`src/rtl/csr_pkg.sv`:
```
// Machine-mode CSR addresses shared by the CSR file and its trap sequencer.
package csr_pkg;

    localparam logic [11:0] CSR_MSTATUS = 12'h300;
    localparam logic [11:0] CSR_MTVEC   = 12'h305;
    localparam logic [11:0] CSR_MEPC    = 12'h341;
    localparam logic [11:0] CSR_MCAUSE  = 12'h342;
    localparam logic [11:0] CSR_MTVAL   = 12'h343;

endpackage

```
`src/rtl/trap_pkg.sv`:
```
// Shared types and constants for the trap controller.
package trap_pkg;

    // Number of serialised CSR writes performed on trap entry (mepc, mcause, mtval, mstatus).
    localparam int TRAP_WRITES = 4;

    typedef enum logic [2:0] {
        IDLE      = 3'd0,
        W_EPC     = 3'd1,
        W_CAUSE   = 3'd2,
        W_TVAL    = 3'd3,
        W_STATUS  = 3'd4,
        JUMP      = 3'd5,
        MRET      = 3'd6,
        MRET_JUMP = 3'd7
    } trap_state_e;

    // Interrupt cause codes (low bits of mcause).
    localparam logic [3:0] IRQ_MEI = 4'd11;
    localparam logic [3:0] IRQ_MSI = 4'd3;
    localparam logic [3:0] IRQ_MTI = 4'd7;

    // mstatus bit positions.
    localparam int MSTATUS_MIE    = 3;
    localparam int MSTATUS_MPIE   = 7;
    localparam int MSTATUS_MPP_LO = 11;
    localparam int MSTATUS_MPP_HI = 12;

    // CSR addresses come from the CSR file package so both sides agree.
    localparam logic [11:0] CSR_MSTATUS = csr_pkg::CSR_MSTATUS;
    localparam logic [11:0] CSR_MTVEC   = csr_pkg::CSR_MTVEC;
    localparam logic [11:0] CSR_MEPC    = csr_pkg::CSR_MEPC;
    localparam logic [11:0] CSR_MCAUSE  = csr_pkg::CSR_MCAUSE;
    localparam logic [11:0] CSR_MTVAL   = csr_pkg::CSR_MTVAL;

endpackage

```
`src/rtl/trap_ctrl_if.sv`:
```
// Bundle of commit-point, CSR-file and fetch-redirect signals around the trap controller.
interface trap_ctrl_if #(parameter int XLEN = 64);

    logic            exc_valid;
    logic [XLEN-1:0] exc_pc;
    logic [XLEN-1:0] exc_cause;
    logic [XLEN-1:0] exc_tval;
    logic [2:0]      irq_pend;
    logic [2:0]      mie_en;
    logic [XLEN-1:0] mstatus;
    logic [XLEN-1:0] mtvec;
    logic [XLEN-1:0] mepc;
    logic            commit_valid;
    logic [XLEN-1:0] commit_pc;
    logic            mret_valid;
    logic            wb_csr_valid;
    logic [11:0]     wb_csr_wa;
    logic [XLEN-1:0] wb_csr_wd;
    logic            csr_valid;
    logic [11:0]     csr_wa;
    logic [XLEN-1:0] csr_wd;
    logic            csr_is_mret;
    logic            stall;
    logic            flush;
    logic            redirect_valid;
    logic [XLEN-1:0] redirect_pc;
    logic            busy;

    // Pipeline / CSR file side.
    modport master (
        output exc_valid, exc_pc, exc_cause, exc_tval, irq_pend, mie_en,
               mstatus, mtvec, mepc, commit_valid, commit_pc, mret_valid,
               wb_csr_valid, wb_csr_wa, wb_csr_wd,
        input  csr_valid, csr_wa, csr_wd, csr_is_mret, stall, flush,
               redirect_valid, redirect_pc, busy
    );

    // Trap controller side.
    modport slave (
        input  exc_valid, exc_pc, exc_cause, exc_tval, irq_pend, mie_en,
               mstatus, mtvec, mepc, commit_valid, commit_pc, mret_valid,
               wb_csr_valid, wb_csr_wa, wb_csr_wd,
        output csr_valid, csr_wa, csr_wd, csr_is_mret, stall, flush,
               redirect_valid, redirect_pc, busy
    );

endinterface

```
`src/rtl/trap_ctrl_chk.sv`:
```
// Protocol checks for the trap controller.
module trap_ctrl_chk (
    input logic clk,
    input logic reset,
    input logic busy,
    input logic exc_valid,
    input logic wb_csr_valid
);

    // The pipeline is stalled while a sequence runs, so no new exception or W-stage write may appear
    a_quiet_while_busy: assert property (@(posedge clk) disable iff (!reset)
        busy |-> !(exc_valid || wb_csr_valid));

endmodule

```
`src/rtl/trap_ctrl_irq_arbiter.sv`:
```
// Priority encoder for machine interrupts: external > software > timer.
module irq_arbiter
    import trap_pkg::*;
(
    input  logic [2:0] irq_pend,   // {MEIP, MTIP, MSIP}
    input  logic [2:0] mie_en,     // {MEIE, MTIE, MSIE}
    input  logic       mie,        // mstatus.MIE
    output logic       take,
    output logic [3:0] code
);

    logic [2:0] live_s;

    // Pick the highest-priority interrupt that is both pending and enabled
    always_comb begin
        live_s = irq_pend & mie_en;
        take   = mie & (|live_s);
        if (live_s[2]) begin
            code = IRQ_MEI;
        end else if (live_s[0]) begin
            code = IRQ_MSI;
        end else if (live_s[1]) begin
            code = IRQ_MTI;
        end else begin
            code = 4'd0;
        end
    end

endmodule

```
`src/rtl/trap_ctrl.sv`:
```
// Trap sequencer: serialises trap-entry CSR writes, handles mret, and owns the CSR write port.
module trap_ctrl
    import trap_pkg::*;
#(
    parameter int XLEN = 64
) (
    input logic       clk,
    input logic       reset,
    trap_ctrl_if.slave bus
);

    trap_state_e     state_r, state_nxt_s;
    logic [XLEN-1:0] epc_r, cause_r, tval_r;
    logic            irq_raw_s, irq_take_s, accept_s;
    logic [3:0]      irq_code_s;
    logic [XLEN-1:0] irq_cause_s, trap_base_s, trap_target_s;

    logic            csr_valid_s, csr_is_mret_s, stall_s, flush_s, redirect_valid_s, busy_s;
    logic [11:0]     csr_wa_s;
    logic [XLEN-1:0] csr_wd_s, redirect_pc_s;

    // mstatus image written on trap entry: stash MIE in MPIE, disable, record M-mode in MPP.
    function automatic logic [XLEN-1:0] mstatus_on_trap(input logic [XLEN-1:0] ms);
        logic [XLEN-1:0] r;
        r                                = ms;
        r[MSTATUS_MPIE]                  = ms[MSTATUS_MIE];
        r[MSTATUS_MIE]                   = 1'b0;
        r[MSTATUS_MPP_HI:MSTATUS_MPP_LO] = 2'b11;
        return r;
    endfunction

    irq_arbiter u_irq_arbiter (
        .irq_pend (bus.irq_pend),
        .mie_en   (bus.mie_en),
        .mie      (bus.mstatus[MSTATUS_MIE]),
        .take     (irq_raw_s),
        .code     (irq_code_s)
    );

    trap_ctrl_chk u_chk (
        .clk          (clk),
        .reset        (reset),
        .busy         (busy_s),
        .exc_valid    (bus.exc_valid),
        .wb_csr_valid (bus.wb_csr_valid)
    );

    assign irq_take_s  = irq_raw_s & bus.commit_valid;
    assign accept_s    = bus.exc_valid | irq_take_s | bus.mret_valid;
    assign irq_cause_s = {1'b1, {(XLEN-5){1'b0}}, irq_code_s};

    // Trap vector: vectored mode offsets by 4*cause, but only for interrupts
    always_comb begin
        trap_base_s = {bus.mtvec[XLEN-1:2], 2'b00};
        if ((bus.mtvec[1:0] == 2'b01) && cause_r[XLEN-1]) begin
            trap_target_s = trap_base_s + {{(XLEN-8){1'b0}}, cause_r[5:0], 2'b00};
        end else begin
            trap_target_s = trap_base_s;
        end
    end

    // State register
    always_ff @(posedge clk or negedge reset) begin
        if (!reset) begin
            state_r <= IDLE;
        end else begin
            state_r <= state_nxt_s;
        end
    end

    // Capture epc/cause/tval (or mepc for mret) in the accept cycle
    always_ff @(posedge clk or negedge reset) begin
        if (!reset) begin
            epc_r   <= {XLEN{1'b0}};
            cause_r <= {XLEN{1'b0}};
            tval_r  <= {XLEN{1'b0}};
        end else if (state_r == IDLE) begin
            if (bus.exc_valid) begin
                epc_r   <= bus.exc_pc;
                cause_r <= bus.exc_cause;
                tval_r  <= bus.exc_tval;
            end else if (irq_take_s) begin
                epc_r   <= bus.commit_pc;
                cause_r <= irq_cause_s;
                tval_r  <= {XLEN{1'b0}};
            end else if (bus.mret_valid) begin
                epc_r   <= bus.mepc;
            end
        end
    end

    // Next-state: exception > interrupt > mret from IDLE, fixed walk otherwise
    always_comb begin
        state_nxt_s = IDLE;
        case (state_r)
            IDLE: begin
                if (bus.exc_valid || irq_take_s) begin
                    state_nxt_s = W_EPC;
                end else if (bus.mret_valid) begin
                    state_nxt_s = MRET;
                end else begin
                    state_nxt_s = IDLE;
                end
            end
            W_EPC:     state_nxt_s = W_CAUSE;
            W_CAUSE:   state_nxt_s = W_TVAL;
            W_TVAL:    state_nxt_s = W_STATUS;
            W_STATUS:  state_nxt_s = JUMP;
            JUMP:      state_nxt_s = IDLE;
            MRET:      state_nxt_s = MRET_JUMP;
            MRET_JUMP: state_nxt_s = IDLE;
            default:   state_nxt_s = IDLE;
        endcase
    end

    // Drive CSR port, pipeline control and redirect; everything is held at zero during reset
    always_comb begin
        csr_valid_s      = 1'b0;
        csr_wa_s         = 12'h000;
        csr_wd_s         = {XLEN{1'b0}};
        csr_is_mret_s    = 1'b0;
        stall_s          = 1'b0;
        flush_s          = 1'b0;
        redirect_valid_s = 1'b0;
        redirect_pc_s    = {XLEN{1'b0}};
        busy_s           = 1'b0;
        if (!reset) begin
            busy_s = 1'b0;
        end else begin
            busy_s = (state_r != IDLE);
            case (state_r)
                IDLE: begin
                    if (accept_s) begin
                        // The trapping / returning instruction must not commit its CSR write.
                        stall_s = 1'b1;
                    end else begin
                        csr_valid_s = bus.wb_csr_valid;
                        csr_wa_s    = bus.wb_csr_wa;
                        csr_wd_s    = bus.wb_csr_wd;
                    end
                end
                W_EPC: begin
                    csr_valid_s = 1'b1;
                    csr_wa_s    = CSR_MEPC;
                    csr_wd_s    = {epc_r[XLEN-1:2], 2'b00};
                    flush_s     = 1'b1;
                    stall_s     = 1'b1;
                end
                W_CAUSE: begin
                    csr_valid_s = 1'b1;
                    csr_wa_s    = CSR_MCAUSE;
                    csr_wd_s    = cause_r;
                    stall_s     = 1'b1;
                end
                W_TVAL: begin
                    csr_valid_s = 1'b1;
                    csr_wa_s    = CSR_MTVAL;
                    csr_wd_s    = tval_r;
                    stall_s     = 1'b1;
                end
                W_STATUS: begin
                    csr_valid_s = 1'b1;
                    csr_wa_s    = CSR_MSTATUS;
                    csr_wd_s    = mstatus_on_trap(bus.mstatus);
                    stall_s     = 1'b1;
                end
                JUMP: begin
                    redirect_valid_s = 1'b1;
                    redirect_pc_s    = trap_target_s;
                    stall_s          = 1'b1;
                end
                MRET: begin
                    csr_is_mret_s = 1'b1;
                    flush_s       = 1'b1;
                    stall_s       = 1'b1;
                end
                MRET_JUMP: begin
                    redirect_valid_s = 1'b1;
                    redirect_pc_s    = epc_r;
                    stall_s          = 1'b1;
                end
                default: begin
                    stall_s = 1'b0;
                end
            endcase
        end
    end

    assign bus.csr_valid      = csr_valid_s;
    assign bus.csr_wa         = csr_wa_s;
    assign bus.csr_wd         = csr_wd_s;
    assign bus.csr_is_mret    = csr_is_mret_s;
    assign bus.stall          = stall_s;
    assign bus.flush          = flush_s;
    assign bus.redirect_valid = redirect_valid_s;
    assign bus.redirect_pc    = redirect_pc_s;
    assign bus.busy           = busy_s;

endmodule
```
`src/flat_wrapper.sv`:
```
// flat-port wrapper written by rule: the top's interface ports become plain ports
module trap_ctrl_flat import trap_pkg::*;
#(
    parameter int XLEN = 64
)
  (clk, reset, bus_exc_valid, bus_exc_pc, bus_exc_cause, bus_exc_tval, bus_irq_pend, bus_mie_en, bus_mstatus, bus_mtvec, bus_mepc, bus_commit_valid, bus_commit_pc, bus_mret_valid, bus_wb_csr_valid, bus_wb_csr_wa, bus_wb_csr_wd, bus_csr_valid, bus_csr_wa, bus_csr_wd, bus_csr_is_mret, bus_stall, bus_flush, bus_redirect_valid, bus_redirect_pc, bus_busy);
  trap_ctrl_if #(.XLEN(XLEN)) bus_i ();
  input logic clk;
  input logic reset;
  input wire logic [$bits(bus_i.exc_valid)-1:0] bus_exc_valid;
  input wire logic [$bits(bus_i.exc_pc)-1:0] bus_exc_pc;
  input wire logic [$bits(bus_i.exc_cause)-1:0] bus_exc_cause;
  input wire logic [$bits(bus_i.exc_tval)-1:0] bus_exc_tval;
  input wire logic [$bits(bus_i.irq_pend)-1:0] bus_irq_pend;
  input wire logic [$bits(bus_i.mie_en)-1:0] bus_mie_en;
  input wire logic [$bits(bus_i.mstatus)-1:0] bus_mstatus;
  input wire logic [$bits(bus_i.mtvec)-1:0] bus_mtvec;
  input wire logic [$bits(bus_i.mepc)-1:0] bus_mepc;
  input wire logic [$bits(bus_i.commit_valid)-1:0] bus_commit_valid;
  input wire logic [$bits(bus_i.commit_pc)-1:0] bus_commit_pc;
  input wire logic [$bits(bus_i.mret_valid)-1:0] bus_mret_valid;
  input wire logic [$bits(bus_i.wb_csr_valid)-1:0] bus_wb_csr_valid;
  input wire logic [$bits(bus_i.wb_csr_wa)-1:0] bus_wb_csr_wa;
  input wire logic [$bits(bus_i.wb_csr_wd)-1:0] bus_wb_csr_wd;
  output wire logic [$bits(bus_i.csr_valid)-1:0] bus_csr_valid;
  output wire logic [$bits(bus_i.csr_wa)-1:0] bus_csr_wa;
  output wire logic [$bits(bus_i.csr_wd)-1:0] bus_csr_wd;
  output wire logic [$bits(bus_i.csr_is_mret)-1:0] bus_csr_is_mret;
  output wire logic [$bits(bus_i.stall)-1:0] bus_stall;
  output wire logic [$bits(bus_i.flush)-1:0] bus_flush;
  output wire logic [$bits(bus_i.redirect_valid)-1:0] bus_redirect_valid;
  output wire logic [$bits(bus_i.redirect_pc)-1:0] bus_redirect_pc;
  output wire logic [$bits(bus_i.busy)-1:0] bus_busy;
  assign bus_i.exc_valid = bus_exc_valid;
  assign bus_i.exc_pc = bus_exc_pc;
  assign bus_i.exc_cause = bus_exc_cause;
  assign bus_i.exc_tval = bus_exc_tval;
  assign bus_i.irq_pend = bus_irq_pend;
  assign bus_i.mie_en = bus_mie_en;
  assign bus_i.mstatus = bus_mstatus;
  assign bus_i.mtvec = bus_mtvec;
  assign bus_i.mepc = bus_mepc;
  assign bus_i.commit_valid = bus_commit_valid;
  assign bus_i.commit_pc = bus_commit_pc;
  assign bus_i.mret_valid = bus_mret_valid;
  assign bus_i.wb_csr_valid = bus_wb_csr_valid;
  assign bus_i.wb_csr_wa = bus_wb_csr_wa;
  assign bus_i.wb_csr_wd = bus_wb_csr_wd;
  assign bus_csr_valid = bus_i.csr_valid;
  assign bus_csr_wa = bus_i.csr_wa;
  assign bus_csr_wd = bus_i.csr_wd;
  assign bus_csr_is_mret = bus_i.csr_is_mret;
  assign bus_stall = bus_i.stall;
  assign bus_flush = bus_i.flush;
  assign bus_redirect_valid = bus_i.redirect_valid;
  assign bus_redirect_pc = bus_i.redirect_pc;
  assign bus_busy = bus_i.busy;
  trap_ctrl #(.XLEN(XLEN)) u_core (.clk(clk), .reset(reset), .bus(bus_i));
endmodule
```
`config.mk`:
```
export PLATFORM = ihp-sg13g2
export DESIGN_NAME = trap_ctrl_flat
export DESIGN_NICKNAME = d
export VERILOG_FILES = /design/src/rtl/csr_pkg.sv /design/src/rtl/trap_pkg.sv /design/src/rtl/trap_ctrl_if.sv /design/src/rtl/trap_ctrl_chk.sv /design/src/rtl/trap_ctrl_irq_arbiter.sv /design/src/rtl/trap_ctrl.sv /design/src/flat_wrapper.sv
export SDC_FILE = /design/constraint.sdc
export NUM_CORES = 1
export LEC_CHECK = 0
export BUFFER_PORTS_ARGS = -buffer_cell sg13g2_buf_2
export CORE_ASPECT_RATIO = 1.2
export CORE_MARGIN = 25
export CORE_UTILIZATION = 54
export CTS_CLUSTER_SIZE = 6
export DETAILED_ROUTE_END_ITERATION = 7
export HOLD_SLACK_MARGIN = 0.12
export PLACE_DENSITY = 0.94
export SETUP_SLACK_MARGIN = 0.05
export SLEW_MARGIN = 25
export SYNTH_ARGS = -nofsm -noshare
export SYNTH_HDL_FRONTEND = slang
export SYNTH_SLANG_ARGS = --single-unit
```
`constraint.sdc`:
```
create_clock -name clk -period 3.6 [get_ports clk]
set_clock_uncertainty 0.05 [all_clocks]
set_input_delay 0.54 -clock clk [delete_from_list [all_inputs] [get_ports clk]]
set_output_delay 0.54 -clock clk [all_outputs]
set_load 0.01 [all_outputs]
```
`ihp-sg13g2_excerpts/config.mk`:
```
# From ihp-sg13g2/config.mk (excerpt)
# The design's config.mk overrides what is set with ?=.
export DONT_USE_CELLS += \
sg13g2_lgcp_1 \
sg13g2_sighold \
sg13g2_slgcp_1 \
sg13g2_dfrbp_2
export IO_PLACER_V ?= Metal2
export IO_PLACER_H ?= Metal3
export MIN_ROUTING_LAYER    ?= Metal2
export MAX_ROUTING_LAYER    ?= Metal5
```
`ihp-sg13g2_excerpts/tech.lef`:
```
# From ihp-sg13g2/lef/sg13g2_tech.lef (excerpt)
LAYER Metal1
  TYPE ROUTING ;
  DIRECTION HORIZONTAL ;
  PITCH 0.42 ;
  WIDTH 0.16 ;
END Metal1
LAYER Metal2
  TYPE ROUTING ;
  DIRECTION VERTICAL ;
  PITCH 0.48 ;
  WIDTH 0.20 ;
END Metal2
LAYER Metal3
  TYPE ROUTING ;
  DIRECTION HORIZONTAL ;
  PITCH 0.42 ;
  WIDTH 0.20 ;
END Metal3
LAYER Metal4
  TYPE ROUTING ;
  DIRECTION VERTICAL ;
  PITCH 0.48 ;
  WIDTH 0.20 ;
END Metal4
LAYER Metal5
  TYPE ROUTING ;
  DIRECTION HORIZONTAL ;
  PITCH 0.42 ;
  WIDTH 0.20 ;
END Metal5
# From ihp-sg13g2/lef/sg13g2_stdcell.lef (excerpt)
SITE CoreSite
  CLASS CORE ;
  SIZE 0.48 BY 3.78 ;
END CoreSite
```
`ihp-sg13g2_excerpts/setRC.tcl`:
```
# From ihp-sg13g2/setRC.tcl (excerpt)
# kohm/um and pF/um, for estimates until the routed wires are extracted.
set_layer_rc -layer Metal2 -resistance 2.53519E-03 -capacitance 1.69121E-04
set_layer_rc -layer Metal3 -resistance 1.54329E-03 -capacitance 1.82832E-04
set_layer_rc -layer Metal4 -resistance 6.31424E-04 -capacitance 1.66454E-04
set_layer_rc -layer Metal5 -resistance 6.84051E-04 -capacitance 8.57431E-05
set_wire_rc -signal -resistance 2.07259E-03 -capacitance 1.73072E-04
set_wire_rc -clock -resistance 2.48603E-03 -capacitance 1.44812E-04
```
`ihp-sg13g2_excerpts/cells.lib`:
```
/* Parts of the Liberty data used for synthesis and timing (excerpt, values as in the source). It
   holds, for a selection of cell families, the type with the most total area after synthesis. It
   also covers part of the worst setup path after layout. Some of that path's arcs have their delay
   table, with only the index points near the path's slews and loads. Of an arc's conditions, only
   those that set its delay on the path are kept. Further tables are examples, with their first few
   index points only. Other cells, attributes and tables are omitted. */
/* ihp-sg13g2/lib/sg13g2_stdcell_typ_1p20V_25C.lib */
library (sg13g2_stdcell_typ_1p20V_25C) {
  delay_model : table_lookup;
  capacitive_load_unit (1,pf);
  leakage_power_unit : "1pW";
  time_unit : "1ns";
  voltage_unit : "1V";
  nom_temperature : 25;
  nom_voltage : 1.2;
  operating_conditions (sg13g2_stdcell_typ_1p20V_25C) {
    process : 1;
    temperature : 25;
    voltage : 1.2;
  }
  power_lut_template (POWER_7x7ds1) {
    variable_1 : input_transition_time;
    variable_2 : total_output_net_capacitance;
  }
  lu_table_template (TIMING_DELAY_7x7ds1) {
    variable_1 : input_net_transition;
    variable_2 : total_output_net_capacitance;
  }
  power_lut_template (passive_POWER_7x1ds1) {
    variable_1 : input_transition_time;
  }
  cell (sg13g2_a22oi_1) {
    area : 10.8486;
    cell_leakage_power : 138.865;
    pin (Y) {
      direction : "output";
      function : "!((A1*A2)+(B1*B2))";
      internal_power () {
        related_pin : "B2";
        rise_power (POWER_7x7ds1) {
          index_1 ("0.0186, 0.0966, 0.174");
          index_2 ("0.001, 0.0234, 0.039");
          values ( \
            "0.00281697, 0.00308297, 0.00307013", \
            "0.0025287, 0.00283682, 0.00290259", \
            "0.00258575, 0.00281569, 0.0028064" \
          );
        }
      }
    }
    pin (A1) {
      direction : "input";
      capacitance : 0.00310361;
    }
    pin (A2) {
      direction : "input";
      capacitance : 0.00309569;
    }
    pin (B1) {
      direction : "input";
      capacitance : 0.00303787;
    }
    pin (B2) {
      direction : "input";
      capacitance : 0.00301539;
    }
  }
  cell (sg13g2_buf_1) {
    area : 7.2576;
    pin (X) {
      direction : "output";
      function : "A";
      timing () {
        related_pin : "A";
        timing_sense : positive_unate;
        timing_type : combinational;
        cell_fall (TIMING_DELAY_7x7ds1) {
          index_1 ("0.0186, 0.0966, 0.174, 0.3294, 0.6408");
          index_2 ("0.001, 0.0234, 0.039");
          values ( \
            "0.0526983, 0.107891, 0.142774", \
            "0.0854813, 0.142136, 0.177085", \
            "0.105421, 0.163464, 0.198522", \
            "0.132725, 0.194589, 0.229552", \
            "0.16867, 0.237272, 0.27227" \
          );
        }
      }
    }
    pin (A) {
      direction : "input";
      capacitance : 0.00226339;
    }
  }
  cell (sg13g2_buf_2) {
    area : 9.072;
    pin (X) {
      direction : "output";
      function : "A";
      timing () {
        related_pin : "A";
        timing_sense : positive_unate;
        timing_type : combinational;
        cell_rise (TIMING_DELAY_7x7ds1) {
          index_1 ("0.0186, 0.0966, 0.174");
          index_2 ("0.001, 0.0468, 0.078");
          values ( \
            "0.0560683, 0.126202, 0.169967", \
            "0.0935084, 0.164723, 0.20844", \
            "0.117733, 0.190429, 0.234213" \
          );
        }
      }
    }
    pin (A) {
      direction : "input";
      capacitance : 0.00261926;
    }
  }
  cell (sg13g2_dfrbpq_1) {
    area : 48.9888;
    cell_leakage_power : 510.516;
    pin (Q) {
      direction : "output";
      function : "IQ";
    }
    pin (CLK) {
      direction : "input";
      capacitance : 0.00276968;
      internal_power () {
        rise_power (passive_POWER_7x1ds1) {
          index_1 ("0.0186, 0.0966, 0.174");
          values ( \
            "0.0110468, 0.0106605, 0.0106869" \
          );
        }
      }
    }
    pin (D) {
      direction : "input";
      capacitance : 0.00141962;
    }
    pin (RESET_B) {
      direction : "input";
      capacitance : 0.00508666;
    }
    ff (IQ,IQN) {
      clear : "RESET_B'";
      clocked_on : "CLK";
      next_state : "D";
    }
  }
  cell (sg13g2_mux2_1) {
    area : 18.144;
    pin (X) {
      direction : "output";
      function : "(!S*A0)+(S*A1)";
      timing () {
        related_pin : "S";
        timing_sense : negative_unate;
        timing_type : combinational;
        when : "(A0 * !A1)";
        cell_fall (TIMING_DELAY_7x7ds1) {
          index_1 ("0.174, 0.3294");
          index_2 ("0.001, 0.0234");
          values ( \
            "0.193266, 0.259153", \
            "0.223782, 0.289763" \
          );
        }
      }
    }
    pin (A0) {
      direction : "input";
      capacitance : 0.00278055;
    }
    pin (A1) {
      direction : "input";
      capacitance : 0.00288461;
    }
    pin (S) {
      direction : "input";
      capacitance : 0.00505031;
    }
  }
  cell (sg13g2_nand2_1) {
    area : 7.2576;
    cell_leakage_power : 81.2456;
    pin (Y) {
      direction : "output";
      function : "!(A*B)";
    }
    pin (A) {
      direction : "input";
      capacitance : 0.00288593;
    }
    pin (B) {
      direction : "input";
      capacitance : 0.00297812;
    }
  }
  cell (sg13g2_nand4_1) {
    area : 10.8864;
    pin (Y) {
      direction : "output";
      function : "!(A*B*C*D)";
      timing () {
        related_pin : "B";
        timing_sense : negative_unate;
        timing_type : combinational;
        cell_fall (TIMING_DELAY_7x7ds1) {
          index_1 ("0.0966, 0.174, 0.3294, 0.6408");
          index_2 ("0.001, 0.0234, 0.039");
          values ( \
            "0.0971045, 0.281225, 0.404159", \
            "0.115536, 0.311595, 0.435433", \
            "0.142168, 0.366828, 0.495835", \
            "0.179651, 0.458491, 0.602686" \
          );
        }
      }
      timing () {
        related_pin : "D";
        timing_sense : negative_unate;
        timing_type : combinational;
        cell_fall (TIMING_DELAY_7x7ds1) {
          index_1 ("0.0186, 0.0966");
          index_2 ("0.001, 0.0234, 0.039");
          values ( \
            "0.0829563, 0.26089, 0.383439", \
            "0.108794, 0.289985, 0.412895" \
          );
        }
      }
    }
    pin (A) {
      direction : "input";
      capacitance : 0.00287103;
    }
    pin (B) {
      direction : "input";
      capacitance : 0.00301034;
    }
    pin (C) {
      direction : "input";
      capacitance : 0.00302907;
    }
    pin (D) {
      direction : "input";
      capacitance : 0.00299934;
    }
  }
  cell (sg13g2_nor2_1) {
    area : 7.2576;
    pin (Y) {
      direction : "output";
      function : "!(A+B)";
      timing () {
        related_pin : "A";
        timing_sense : negative_unate;
        timing_type : combinational;
        cell_rise (TIMING_DELAY_7x7ds1) {
          index_1 ("0.0186, 0.0966");
          index_2 ("0.001, 0.0234");
          values ( \
            "0.0419479, 0.172917", \
            "0.0656106, 0.20404" \
          );
        }
      }
    }
    pin (A) {
      direction : "input";
      capacitance : 0.00304068;
    }
    pin (B) {
      direction : "input";
      capacitance : 0.00291906;
    }
  }
  cell (sg13g2_nor4_1) {
    area : 10.8864;
    pin (Y) {
      direction : "output";
      function : "!(A+B+C+D)";
      timing () {
        related_pin : "A";
        timing_sense : negative_unate;
        timing_type : combinational;
        cell_rise (TIMING_DELAY_7x7ds1) {
          index_1 ("0.174, 0.3294");
          index_2 ("0.001, 0.0234, 0.039");
          values ( \
            "0.158012, 0.427982, 0.612178", \
            "0.18102, 0.462158, 0.646941" \
          );
        }
      }
    }
    pin (A) {
      direction : "input";
      capacitance : 0.00298675;
    }
    pin (B) {
      direction : "input";
      capacitance : 0.003003;
    }
    pin (C) {
      direction : "input";
      capacitance : 0.00297233;
    }
    pin (D) {
      direction : "input";
      capacitance : 0.00283259;
    }
  }
  cell (sg13g2_o21ai_1) {
    area : 9.072;
    cell_leakage_power : 126.64;
    pin (Y) {
      direction : "output";
      function : "!((A1+A2)*B1)";
    }
    pin (A1) {
      direction : "input";
      capacitance : 0.00337155;
    }
    pin (A2) {
      direction : "input";
      capacitance : 0.0033406;
    }
    pin (B1) {
      direction : "input";
      capacitance : 0.00320963;
    }
  }
}
```
# ---- Cells and area after synthesis, for the excerpt's cell types
# cell_type count area_um2
set synth_cell_usage {}
lappend synth_cell_usage {dfrbpq_1 195 9552.8}
lappend synth_cell_usage {a22oi_1 250 2712.2}
lappend synth_cell_usage {nand2_1 236 1712.8}
lappend synth_cell_usage {o21ai_1 121 1097.7}
lappend synth_cell_usage {buf_1 147 1066.9}
lappend synth_cell_usage {buf_2 51 462.7}
lappend synth_cell_usage {nor2_1 53 384.7}
lappend synth_cell_usage {nand4_1 31 337.5}
lappend synth_cell_usage {nor4_1 27 293.9}
lappend synth_cell_usage {mux2_1 15 272.2}
lappend synth_cell_usage {{other types (22)} 752 6804.0}
lappend synth_cell_usage {{all cells} 1878 24697.2}

# ---- Cell delays on the worst setup path of the routed design
# Extracted parasitics: loads include the wires, and delays are computed at the effective capacitance, not at the whole load.
dict set report layout_launch {
  path_type {input -> output}
  input_arrival_ns 0.5400
}
# cell_type arc edges wire_delay_in_ns input_transition_ns load_pF arc_delay_ns out_arrival_ns
set layout_path_arcs {}
lappend layout_path_arcs {buf_2 {A to X} {rise to rise} 0.0006 0.0012 0.0229 0.0809 0.6214}
lappend layout_path_arcs {nand4_1 {D to Y} {rise to fall} 0.0003 0.0556 0.0143 0.2013 0.8230}
lappend layout_path_arcs {nor4_1 {A to Y} {fall to rise} 0.0003 0.1858 0.0154 0.3340 1.1573}
lappend layout_path_arcs {nand4_1 {B to Y} {rise to fall} 0.0005 0.3097 0.0180 0.3062 1.4639}
lappend layout_path_arcs {buf_1 {A to X} {fall to fall} 0.0006 0.2543 0.0171 0.1625 1.6271}
lappend layout_path_arcs {buf_1 {A to X} {fall to fall} 0.0002 0.0660 0.0304 0.1440 1.7713}
lappend layout_path_arcs {nor3_1 {C to Y} {fall to rise} 0.0002 0.1001 0.0145 0.2045 1.9760}
lappend layout_path_arcs {mux2_1 {S to X} {rise to fall} 0.0001 0.2214 0.0067 0.2193 2.1953}
lappend layout_path_arcs {nor2_1 {A to Y} {fall to rise} 0.0001 0.0447 0.0101 0.1041 2.2994}
lappend layout_path_arcs {buf_2 {A to X} {rise to rise} 0.0001 0.1032 0.0148 0.1170 2.4165}
dict set report layout_capture {
  t_arrival_ns 2.4167
  t_required_ns 3.0100
  path_slack_ns 0.5933
}

==> reports/qor.txt <==
status -> finished, violations left
failing checks -> fanout limit
Critical Path RT -> 3.01 ns
vias per cell -> 6.91
Die H -> 284 um
hold depth -> 2
clock slew at reported path FFs -> 0.03 ns
Synth area leaders -> dfrbpq_1 39%, a22oi_1 11%, nand2_1 6.9%
count of input and output buffers -> 678
TritonCTS Buffers -> 49
crit path capture type -> output pin
Core Area -> 0.0448 sq mm
Buf+Inv Stages, Crit Path -> 4
initial antenna violation count -> 0
TritonCTS clock tree -> done
TNS Setup -> 0 ns
sequential power share -> 0.459
Worst Max-Slew Pin Slew -> 0.710 ns
Slew Limit Fails -> 0
Arr. time, crit path -> 2.42 ns
insertion delay to the later sink of the worst-skew pair -> 0.38 ns
HP Start -> u_core.epc_r[1]
Critical R2R Launch -> u_core.state_r[1]
largest stage delay on the critical path -> 0.33 ns
post-synth top area share -> 0.387
Net Sw Power -> 3.49 mW
Routed WL -> 98,000 um
DRC viols -> 0
Yosys top cell by area -> dfrbpq_1
share of layout cells above drive strength 1 -> 0.281
Power Density -> 321 mW/mm^2
Peak Freq -> 0.333 GHz
dpl cells -> 2,621
Slowest cell on crit path -> nor4_1
Comb power frac -> 0.345
TritonCTS Sinks -> 195
Metal3 wire length -> 43,500 um
Via Count -> 18,500
Startpoint Class -> input port
first-pass GRT wire length -> 138,000 um
Sw Share -> 0.332
worst hold-check path type -> register to register
CP top delay family -> simple AND/OR/NAND/NOR gates
largest net degree at the start of global routing -> 17
Iter 0 DRT Violations -> 2,038
area delta synth->final -> 32.3%
initial core utilization -> 0.551
Post-synth top flop -> dfrbpq_1
GRT Overall Usage -> 0.176
vias in the first global route -> 17,200
max-fanout violation count -> 1
I/O pins -> 682
internal power -> 7.01 mW
cell chain of the critical path -> buf_2 -> nand4_1 -> nor4_1 -> nand4_1 -> buf_1 -> buf_1 -> nor3_1 -> mux2_1 -> nor2_1 -> buf_2
endpoints failing setup -> 0
DP Wirelength -> 80,100 um
cts hold-fix bufs -> 0
Clock Path Buffers -> 3
Mapped Area -> 0.0247 sq mm
non-filler instance count after layout -> 2,673
First-pass DRT Iterations -> 5
H-tree depth -> 5
Final ANT Viol Nets -> 0
Critical R2R Capture -> u_core.cause_r[30]
# diodes -> 0
clock network power share -> 0.195
Synth cell types -> 32
CP Max Fanout -> 7
RSZ-0062 raised after global routing -> no
Seq cells post-synth -> 195
type of the worst setup path -> input port to output pin
Mapped Cells -> 1,878
Final Cycle Share -> 0.835
number of setup buffers added after CTS -> 0
syn_nets -> 2,414
Reg2Reg Depth -> 8
root buffer cell -> buf_8
Slew HR -> 0.717
well tap count -> 0
GRT overflow -> 0
Ys Warns -> 1
WL/cell -> 36.7 um
Seq/Total Area, Yosys -> 0.387
GPL Wtd Cong -> 0.650
Pleak -> 1030 nW
total of max-cap violations -> 0
Final Net Count -> 3,208
Rows -> 61
post-CTS resize count -> 0
maximum vdd drop -> 0.00972 V
post-route minimum period -> 3.01 ns
Metal4 WL -> 11,200 um
WHS Endpoint -> u_core.epc_r[1]
syn avg cell area -> 13.2 sq um
Metal2 wire length -> 43,000 um
final hold vios -> 0
full die area -> 0.0697 sq mm
Die Width -> 245 um
R2R setup slack -> 1.66 ns
## stage by stage
step | hold slack (ns) | cell area [sq um] | util | setup slack (ns) | power [mW]
after floorplan | 0.212 | 24700 | - | 1.23 | 6.73
after CTS | 0.243 | 32700 | 0.729 | 0.446 | 10.4
after detailed placement | 0.236 | 31200 | 0.695 | 0.452 | 8.25
final | 0.240 | 32700 | 0.729 | 0.593 | 10.5
after global routing | 0.259 | 32700 | 0.729 | 0.299 | 10.9
after global placement | 0.229 | 31200 | 0.695 | 0.486 | 8.03
## final cells by class
cell class / instances / area (sq um)
Sequential cell: 195 / 9550
Timing Repair Buffer: 953 / 8200
Multi-Input combinational cell: 1321 / 12600
Fill cell: 1931 / 12100
Inverter: 152 / 827
Clock inverter: 3 / 16.3
Clock buffer: 49 / 1500
## logic make-up after synthesis
family	Yosys count	share of synthesized area
flops	195	0.387
xor+xnor	28	0.0165
buf+inv	362	0.104
compound gates	565	0.228
mux	15	0.0110
simple gates	713	0.254
## how the worst max path moves through the flow
stage,startpoint,endpoint,slack [ns],depth (start not counted)
6_report,bus_mtvec[30],bus_redirect_pc[51],0.59,10
5_1_grt,bus_mtvec[30],bus_redirect_pc[51],0.30,10
4_1_cts,bus_mtvec[30],bus_redirect_pc[51],0.45,10
3_5_place_dp,bus_mtvec[30],bus_redirect_pc[51],0.45,10
3_3_place_gp,bus_mtvec[30],bus_redirect_pc[51],0.49,10
2_1_floorplan,bus_mtvec[23],bus_redirect_pc[60],1.23,10
## cells in the mapped netlist, types with 43 or more instances
cell      count
nor2_1       53
nand2b_1     66
dfrbpq_1    195
nand2_1     236
o21ai_1     121
nand3_1     117
nor3_1       43
a21oi_1     178
inv_1       152
and2_1       77
buf_2        51
buf_1       147
a22oi_1     250
## tightest hold or removal path: cells and delay by family (launching register included)
family | cells | cell delay (ns)
simple gates | 1 | 0.04
compound gates | 1 | 0.04
flops | 1 | 0.18
## layer usage
metal,GRT usage,vias up,share of wire
Metal1,-,8292,-
Metal2,0.418,8668,0.44
Metal3,0.276,1461,0.44
Metal4,0.0267,41,0.11
Metal5,0.000147,-,0.0030
## layout by cell type (no fill, tap or decap)
| cell | instances |
|---|---|
| a221oi_1 | 5 |
| nand4_1 | 31 |
| and4_1 | 7 |
| nor2_1 | 53 |
| buf_4 | 1 |
| nor3_2 | 1 |
| buf_8 | 34 |
| nor3_1 | 43 |
| buf_16 | 16 |
| nand3_1 | 117 |
| mux2_1 | 15 |
| inv_1 | 155 |
| nor2_2 | 1 |
| nand3b_1 | 10 |
| a21oi_1 | 178 |
| and2_1 | 77 |
| dfrbpq_1 | 195 |
| a22oi_1 | 250 |
| nor2b_1 | 13 |
| xor2_1 | 4 |
| nand2b_1 | 66 |
| nor4_1 | 27 |
| o21ai_1 | 121 |
| buf_2 | 694 |
| or3_1 | 6 |
| and3_1 | 8 |
| or4_1 | 5 |
| xnor2_1 | 24 |
| or2_1 | 8 |
| nand2_1 | 236 |
| a21o_1 | 11 |
| nor4_2 | 4 |
| buf_1 | 257 |
## power groups by stage
stage / registers [mW] / logic, mW / clock network [mW]
final: 4.82 / 3.63 / 2.05
after global routing: 4.88 / 3.92 / 2.13
after CTS: 4.80 / 3.52 / 2.03
after detailed placement: 4.81 / 3.44 / 0
after global placement: 4.77 / 3.26 / 0
after floorplan: 4.59 / 2.15 / 0
## registers in the layout, indices dropped and copies added (netlist names)
name            cells
u_core.state_r      3
u_core.epc_r       64
u_core.tval_r      64
u_core.cause_r     64
No activity file was read; power rests on OpenSTA's default activity.
